`src/rtl/fcpu_pkg.sv`:
```
// Shared CPU definitions: default datapath widths, the store-queue entry
// layout and opcode-class helpers.
package fcpu_pkg;

  localparam int unsigned FCPU_DATA_W = 32;
  localparam int unsigned FCPU_ID_W   = 6;
  localparam int unsigned FCPU_OP_W   = 6;

  // One store-queue slot at the default widths.
  typedef struct packed {
    logic                   valid;
    logic [FCPU_ID_W-1:0]   id;
    logic [FCPU_OP_W-1:0]   opcode;
    logic [FCPU_DATA_W-1:0] addr;
    logic                   addr_ready;
    logic [FCPU_DATA_W-1:0] data;
    logic [FCPU_ID_W-1:0]   data_id;
    logic                   data_ready;
    logic                   committed;
    logic                   invalidate;
  } sq_entry_t;

  // Memory opcodes are grouped by their top three bits.
  function automatic logic is_store(input logic [FCPU_OP_W-1:0] op);
    return op[FCPU_OP_W-1 -: 3] == 3'b100;
  endfunction

  function automatic logic is_load(input logic [FCPU_OP_W-1:0] op);
    return op[FCPU_OP_W-1 -: 3] == 3'b011;
  endfunction

endpackage

```
`src/rtl/sq_age_match.sv`:
```
// Youngest-match picker for a circular queue whose live entries run
// contiguously from head.
// Ports: valid/match per slot, head slot index; onehot youngest hit, hit flag.
module sq_age_match #(
  parameter int unsigned DEPTH_W = 3
) (
  input  logic [2**DEPTH_W-1:0] valid,
  input  logic [2**DEPTH_W-1:0] match,
  input  logic [DEPTH_W-1:0]    head,
  output logic [2**DEPTH_W-1:0] onehot,
  output logic                  hit
);
  localparam int unsigned DEPTH = 2**DEPTH_W;

  logic [DEPTH_W-1:0] idx;

  // Walk oldest to youngest; the last hit seen is the youngest.
  always_comb begin
    onehot = '0;
    hit    = 1'b0;
    idx    = '0;
    for (int unsigned k = 0; k < DEPTH; k++) begin
      idx = head + DEPTH_W'(k);
      if (valid[idx] && match[idx]) begin
        onehot      = '0;
        onehot[idx] = 1'b1;
        hit         = 1'b1;
      end
    end
  end

endmodule

```
`src/rtl/store_queue.sv`:
```
// Age-ordered store queue: holds dispatched stores in program order, snoops
// the CDB for data, takes resolved addresses, marks ROB commits, drains
// committed stores one per cycle and answers load forwarding queries.
// Ports: alloc_* (dispatch), addr_* (AGU), cdb_valid/cdb, commit_* (ROB),
// flush, ld_* (load query, combinational), mem_* (drain port), count/empty.
// Optional macro STORE_QUEUE_FORWARD_EN enables store-to-load forwarding;
// without it any address match or unresolved address stalls the load.
module store_queue
  import fcpu_pkg::*;
#(
  parameter int unsigned DEPTH_W = 3,
  parameter int unsigned DATA_W  = FCPU_DATA_W,
  parameter int unsigned ID_W    = FCPU_ID_W,
  parameter int unsigned OP_W    = FCPU_OP_W
) (
  input  logic                   clk,
  input  logic                   rst,
  input  logic                   alloc_valid,
  output logic                   alloc_ready,
  input  logic [ID_W-1:0]        alloc_id,
  input  logic [OP_W-1:0]        alloc_opcode,
  input  logic [DATA_W-1:0]      alloc_data,
  input  logic [ID_W-1:0]        alloc_data_id,
  input  logic                   alloc_data_filled,
  input  logic                   addr_valid,
  input  logic [ID_W-1:0]        addr_id,
  input  logic [DATA_W-1:0]      addr_value,
  input  logic                   cdb_valid,
  input  logic [ID_W+DATA_W-1:0] cdb,
  input  logic                   commit_valid,
  input  logic                   commit_invalidate,
  input  logic [ID_W-1:0]        commit_id,
  input  logic                   flush,
  input  logic                   ld_valid,
  input  logic [DATA_W-1:0]      ld_addr,
  output logic                   ld_forward,
  output logic [DATA_W-1:0]      ld_data,
  output logic                   ld_stall,
  output logic                   mem_valid,
  output logic [OP_W-1:0]        mem_opcode,
  output logic [ID_W-1:0]        mem_id,
  output logic [DATA_W-1:0]      mem_address,
  output logic [DATA_W-1:0]      mem_data,
  input  logic                   mem_ready,
  output logic [DEPTH_W:0]       count,
  output logic                   empty
);
  localparam int unsigned DEPTH = 2**DEPTH_W;
  localparam int unsigned PTR_W = DEPTH_W + 1;

  logic [PTR_W-1:0]   head, tail;
  logic [DEPTH_W-1:0] head_idx, tail_idx;

  logic [DEPTH-1:0]   e_valid, e_addr_ready, e_data_ready, e_committed, e_inval;
  logic [ID_W-1:0]    e_id      [DEPTH];
  logic [ID_W-1:0]    e_data_id [DEPTH];
  logic [OP_W-1:0]    e_opcode  [DEPTH];
  logic [DATA_W-1:0]  e_addr    [DEPTH];
  logic [DATA_W-1:0]  e_data    [DEPTH];

  logic [ID_W-1:0]    cdb_tag;
  logic [DATA_W-1:0]  cdb_data;
  logic               full, do_alloc, alloc_cdb_hit, head_ok, silent_pop, pop;
  logic [DEPTH-1:0]   commit_hit, ld_match;
  logic [PTR_W-1:0]   ncommit;
  logic               unresolved;

  assign cdb_tag  = cdb[ID_W+DATA_W-1:DATA_W];
  assign cdb_data = cdb[DATA_W-1:0];
  assign head_idx = head[DEPTH_W-1:0];
  assign tail_idx = tail[DEPTH_W-1:0];

  // Occupancy from registered pointers only; a same-cycle drain does not free a slot.
  assign full        = (head_idx == tail_idx) && (head[DEPTH_W] != tail[DEPTH_W]);
  assign alloc_ready = !full && !flush;
  assign do_alloc    = alloc_valid && alloc_ready;
  assign count       = tail - head;
  assign empty       = (count == '0);

  assign alloc_cdb_hit = !alloc_data_filled && cdb_valid && (cdb_tag == alloc_data_id);

  // Drain control: invalidated commits leave silently, others wait for memory.
  assign head_ok    = e_valid[head_idx] && e_committed[head_idx];
  assign mem_valid  = head_ok && !e_inval[head_idx] && e_addr_ready[head_idx]
                      && e_data_ready[head_idx];
  assign silent_pop = head_ok && e_inval[head_idx];
  assign pop        = (mem_valid && mem_ready) || silent_pop;

  assign mem_opcode  = e_valid[head_idx] ? e_opcode[head_idx] : '0;
  assign mem_id      = e_valid[head_idx] ? e_id[head_idx]     : '0;
  assign mem_address = e_valid[head_idx] ? e_addr[head_idx]   : '0;
  assign mem_data    = e_valid[head_idx] ? e_data[head_idx]   : '0;

  // Per-slot commit/load matches and committed-entry count (flush survivors).
  always_comb begin
    commit_hit = '0;
    ld_match   = '0;
    ncommit    = '0;
    for (int unsigned i = 0; i < DEPTH; i++) begin
      commit_hit[i] = commit_valid && e_valid[i] && (e_id[i] == commit_id);
      ld_match[i]   = !e_inval[i] && e_addr_ready[i] && (e_addr[i] == ld_addr);
      ncommit       = ncommit + PTR_W'(e_valid[i] && (e_committed[i] || commit_hit[i]));
    end
  end

  assign unresolved = |(e_valid & ~e_inval & ~e_addr_ready);

`ifdef STORE_QUEUE_FORWARD_EN
  logic [DEPTH-1:0]  ld_sel;
  logic              ld_hit;
  logic [DATA_W-1:0] sel_data;

  sq_age_match #(.DEPTH_W(DEPTH_W)) u_age_match (
    .valid  (e_valid),
    .match  (ld_match),
    .head   (head_idx),
    .onehot (ld_sel),
    .hit    (ld_hit)
  );

  // One-hot mux of the youngest matching entry's data.
  always_comb begin
    sel_data = '0;
    for (int unsigned i = 0; i < DEPTH; i++)
      sel_data = sel_data | (e_data[i] & {DATA_W{ld_sel[i]}});
  end

  always_comb begin
    ld_forward = 1'b0;
    ld_stall   = 1'b0;
    ld_data    = '0;
    if (ld_valid) begin
      if (unresolved) begin
        ld_stall = 1'b1;
      end else if (ld_hit) begin
        if (|(ld_sel & e_data_ready)) begin
          ld_forward = 1'b1;
          ld_data    = sel_data;
        end else begin
          ld_stall = 1'b1;
        end
      end
    end
  end
`else
  assign ld_forward = 1'b0;
  assign ld_data    = '0;
  assign ld_stall   = ld_valid && (unresolved || |(e_valid & ld_match));
`endif

  // Pointer and entry state; later assignments in the slot loop take priority.
  always_ff @(posedge clk) begin
    if (rst) begin
      head         <= '0;
      tail         <= '0;
      e_valid      <= '0;
      e_addr_ready <= '0;
      e_data_ready <= '0;
      e_committed  <= '0;
      e_inval      <= '0;
      for (int unsigned i = 0; i < DEPTH; i++) begin
        e_id[i]      <= '0;
        e_data_id[i] <= '0;
        e_opcode[i]  <= '0;
        e_addr[i]    <= '0;
        e_data[i]    <= '0;
      end
    end else begin
      head <= head + PTR_W'(pop);
      tail <= flush ? (head + ncommit) : (tail + PTR_W'(do_alloc));
      for (int unsigned i = 0; i < DEPTH; i++) begin
        if (e_valid[i] && !e_data_ready[i] && cdb_valid && (e_data_id[i] == cdb_tag)) begin
          e_data[i]       <= cdb_data;
          e_data_ready[i] <= 1'b1;
        end
        if (e_valid[i] && addr_valid && (e_id[i] == addr_id)) begin
          e_addr[i]       <= addr_value;
          e_addr_ready[i] <= 1'b1;
        end
        if (commit_hit[i]) begin
          e_committed[i] <= 1'b1;
          e_inval[i]     <= commit_invalidate;
        end
        if (pop && (DEPTH_W'(i) == head_idx))
          e_valid[i] <= 1'b0;
        if (flush && e_valid[i] && !e_committed[i] && !commit_hit[i])
          e_valid[i] <= 1'b0;
        if (do_alloc && (DEPTH_W'(i) == tail_idx)) begin
          e_valid[i]      <= 1'b1;
          e_id[i]         <= alloc_id;
          e_opcode[i]     <= alloc_opcode;
          e_addr[i]       <= '0;
          e_addr_ready[i] <= 1'b0;
          e_data[i]       <= alloc_cdb_hit ? cdb_data : alloc_data;
          e_data_id[i]    <= alloc_data_id;
          e_data_ready[i] <= alloc_data_filled || alloc_cdb_hit;
          e_committed[i]  <= 1'b0;
          e_inval[i]      <= 1'b0;
        end
      end
    end
  end

endmodule

```
`config.mk`:
```
export PLATFORM = ihp-sg13g2
export DESIGN_NAME = store_queue
export DESIGN_NICKNAME = d
export VERILOG_FILES = /design/src/rtl/fcpu_pkg.sv /design/src/rtl/sq_age_match.sv /design/src/rtl/store_queue.sv
export SDC_FILE = /design/constraint.sdc
export NUM_CORES = 2
export LEC_CHECK = 0
export BUFFER_PORTS_ARGS = -buffer_cell sg13g2_buf_2
export CORE_ASPECT_RATIO = 1.1
export CORE_UTILIZATION = 35
export CTS_BUF_LIST = sg13g2_buf_4
export CTS_CLUSTER_SIZE = 7
export DETAILED_ROUTE_END_ITERATION = 8
export RECOVER_POWER = 25
export SETUP_SLACK_MARGIN = 0.1
export SYNTH_ARGS = -nofsm -noshare
export SYNTH_HDL_FRONTEND = slang
export SYNTH_SLANG_ARGS = --single-unit
```
`constraint.sdc`:
```
create_clock -name clk -period 2.2 [get_ports clk]
set_input_delay 0.22 -clock clk [delete_from_list [all_inputs] [get_ports clk]]
set_output_delay 0.22 -clock clk [all_outputs]
set_load 0.05 [all_outputs]
```
==> results.py <==
metrics = {
    "global_routing": {
        "grt_pass1_wl_um": 321000,
        "grt_pass1_vias": 38372,
        "grt_overflow_total": 0,
        "grt_start_max_net_pins": 17,
        "grt_usage_pct": 10.7,
        "antenna_found_initial": 1,
    },
    "sta": {
        "finalMaxSlewViolations": 0,
        "worst_slack_ns": -0.389,
        "setup_viol": 91,
        "period_needed_ns": 2.59,
        "fin_crit_sh_pct": 118,
        "drv_fanout": 1,
        "finalSetupTns_ns": -12.50,
        "fin_hold_ws_ns": 0.0945,
        "fin_skew_ns": 0.0423,
        "fmax_mhz": 386,
        "slew_headroom_pct": 67.8,
        "tightest_slew_ns": 0.808,
        "finalHoldViolCount": 0,
        "rsz0062_at_grt": "true",
    },
    "clock_network": {
        "clock_latency_ns": 0.64,
        "cts.sink_count": 704,
        "clkTransAtPathRegs_ns": 0.05,
        "cts_buffers": 183,
        "htree_levels": 5,
        "root_buffer": "buf_4",
        "tritoncts": "done",
        "cts_buffer_depth": 4,
    },
    "setup_path": {
        "r2r-start": "head[0]",
        "crit_path_max_fanout": 2,
        "r2r_setup_slack_ns": -0.02,
        "required_ns": 1.98,
        "ff2ff_path_depth": 10,
        "path_class": "reg -> out",
        "setup.worst_path.end_class": "output pin",
        "crit_path_start_kind": "flop",
        "reg2reg_to": "e_addr[1][2]",
        "worstPathArrival_ns": 2.37,
    },
    "floorplanning": {
        "io_pins": 292,
        "dieArea_um2": 264000,
        "die_h_um": 537,
        "coreArea_um2": 228000,
        "fp-row-count": 132,
        "die_w_um": 492,
        "start_util_pct": 35.3,
        "n_tap_cell": 0,
    },
    "route": {
        "drtIter0Drc": 2418,
        "via_count": 38353,
        "dr.pass1.iters": 5,
        "drt_wl_total_um": 226000,
        "avgRoutedWirePerCell_um": 36.5,
        "viasPerCell": 6.19,
        "drc": 0,
        "ant_nets": 0,
    },
    "synthesis": {
        "synthCells": 4726,
        "synthDistinctLibCells": 41,
        "netlist_area_um2": 80300,
        "synth_ff_type": "dfrbpq_1",
        "yosys_warnings": 1,
        "ys_ff_latch": 704,
        "ys_seq_area_share_pct": 43.0,
        "synth_area_per_cell_um2": 17.0,
    },
    "placement": {
        "place.gp.congestion": 0.570,
        "io_buffers": 258,
        "dpl.hpwl_um": 174000,
    },
    "hold_path": {
        "hp-start": "mem_ready",
        "hold_path.class": "in -> reg",
        "holdPathStages": 6,
        "hold_path_end": "head[3]",
    },
    "power": {
        "p_leak_nw": 8630,
        "peakVddDrop_mv": 12.5,
        "p_total_mw": 26.3,
        "power_density_nw_per_um2": 269,
    },
    "finish": {
        "layout-drive-gt1-share_pct": 14.0,
        "nNetsFinal": 6291,
        "area_growth_pct": 22.1,
        "final_util_pct": 43.1,
        "diodes": 0,
    },
    "status": {
        "failed_checks": "fanout limit, setup timing",
        "status": "finished with violations",
    },
    "job": {
        "cap_violations": 0,
    },
}
worst max-delay path by stage:
stage                        startpoint       end  cells past startpoint
after floorplan                 head[0]     empty                      9
after global placement      ld_addr[14]  ld_stall                     10
after detailed placement    ld_addr[16]  ld_stall                     10
after CTS                 e_addr[2][14]  ld_stall                      9
after global routing      e_addr[2][16]  ld_stall                      9
final                     e_addr[2][14]  ld_stall                      9
cell usage in the layout, fill, tap and decap left out, types with 8 or more instances in the layout:
master / count
a21oi_1: 278
a21oi_2: 48
a221oi_1: 13
and2_1: 206
buf_1: 457
buf_16: 30
buf_2: 264
buf_4: 229
buf_8: 144
dfrbpq_1: 694
dfrbpq_2: 10
dlygate4sd3_1: 150
inv_1: 73
inv_2: 17
mux2_1: 490
mux4_1: 158
nand2_1: 462
nand2b_1: 16
nand3_1: 38
nand3b_1: 9
nand4_1: 66
nor2_1: 555
nor2_2: 83
nor2b_1: 82
nor2b_2: 8
nor3_1: 298
nor4_1: 48
nor4_2: 17
o21ai_1: 40
tiehi: 704
tielo: 33
xnor2_1: 176
xor2_1: 250
repair_timing:
item / CTS / global route
endpoints found under the hold margin: 616 / 99
gates resized for setup: 563 / 85
hold buffers: 130 / 20
pin swaps: 59 / 51
gates cloned: 0 / 0
endpoints found under the setup margin: 90 / 242
setup buffers: 37 / 30
layout make-up:
cell class	count	area, um^2
timing repair buffer	1085	13500
sequential	704	34500
fill	13666	129000
clock buffer	189	2740
tie	737	5350
multi-input combinational	3384	41300
inverter	21	147
clock inverter	73	441
registers in the layout (all words and copies together) (netlist names):
signal	cells
e_addr_ready	8
tail	4
head	4
e_addr	256
e_opcode	48
e_data_id	48
e_valid	8
e_committed	8
e_data	256
e_id	48
e_data_ready	8
e_inval	8
routing by layer:
metal / track usage [%] / wire length, um / vias up
Metal1: - / - / 18701
Metal2: 25.5 / 112000 / 18297
Metal3: 17.5 / 102000 / 1339
Metal4: 0.617 / 12000 / 16
Metal5: 0 / 155 / -
critical path, cell delays in order (launching register included):
cell      delay [ns]
dfrbpq_2        0.21
xor2_1          0.17
nor4_2          0.20
nand4_1         0.35
nor4_2          0.25
nand4_1         0.22
nand3_1         0.09
nor3_2          0.07
nor2b_2         0.08
buf_8           0.10
synthesized netlist by cell type, types with 3 or more instances:
cell        n  area (um^2)
and3_1      4         50.8
nand3_1    38          345
buf_16      3          136
or4_1       3         43.5
and2_1    207         1880
nand4_1    66          719
or3_1       3         38.1
buf_4      18          261
and4_1      5         72.6
nand2b_1   16          145
a21oi_1   322         2920
and3_2      4         50.8
buf_8       8          189
a22oi_1     4         43.4
xnor2_1   176         2550
dfrbpq_1  704        34500
nor3_1    299         2710
o21ai_1    40          363
inv_1      21          114
buf_2      93          844
or2_1       5         45.4
nand3b_1    9          114
xor2_1    250         3630
a21oi_2     4         58.1
buf_1     493         3580
a21o_1      4         50.8
nor4_2      7          152
nor2_1    637         4620
nor3_2      5         81.6
nor2b_1    90          816
nor4_1     58          631
nand2_1   463         3360
mux4_1    158         6020
mux2_1    490         8890
a221oi_1   13          189
through the flow:
step	cells	setup slack (ns)	area (um^2)
after floorplan	5461	-0.0396	85600
after global placement	5714	-0.170	87900
after detailed placement	5714	-0.120	87900
after CTS	6143	-0.408	97200
after global routing	6193	-0.577	98000
final	6193	-0.389	98000
logic make-up after synthesis:
kind of cell,count (synthesis),synth area share (%)
and+or+nand+nor,1922,19.8
DFF,704,43.0
muxes,648,18.6
buffers and inverters,636,6.38
xor gates and xnor gates,426,7.70
AOI/OAI and AO/OA,388,4.53
other,2,0.0181
power breakdown:
group	total, mW	internal (mW)	switching (mW)
Combinational	1.98	0.757	1.22
Clock	6.89	3.28	3.60
Sequential	17.5	17.4	0.0546
Total	26.3	21.5	4.88
Power figures use the tool's default switching activity.
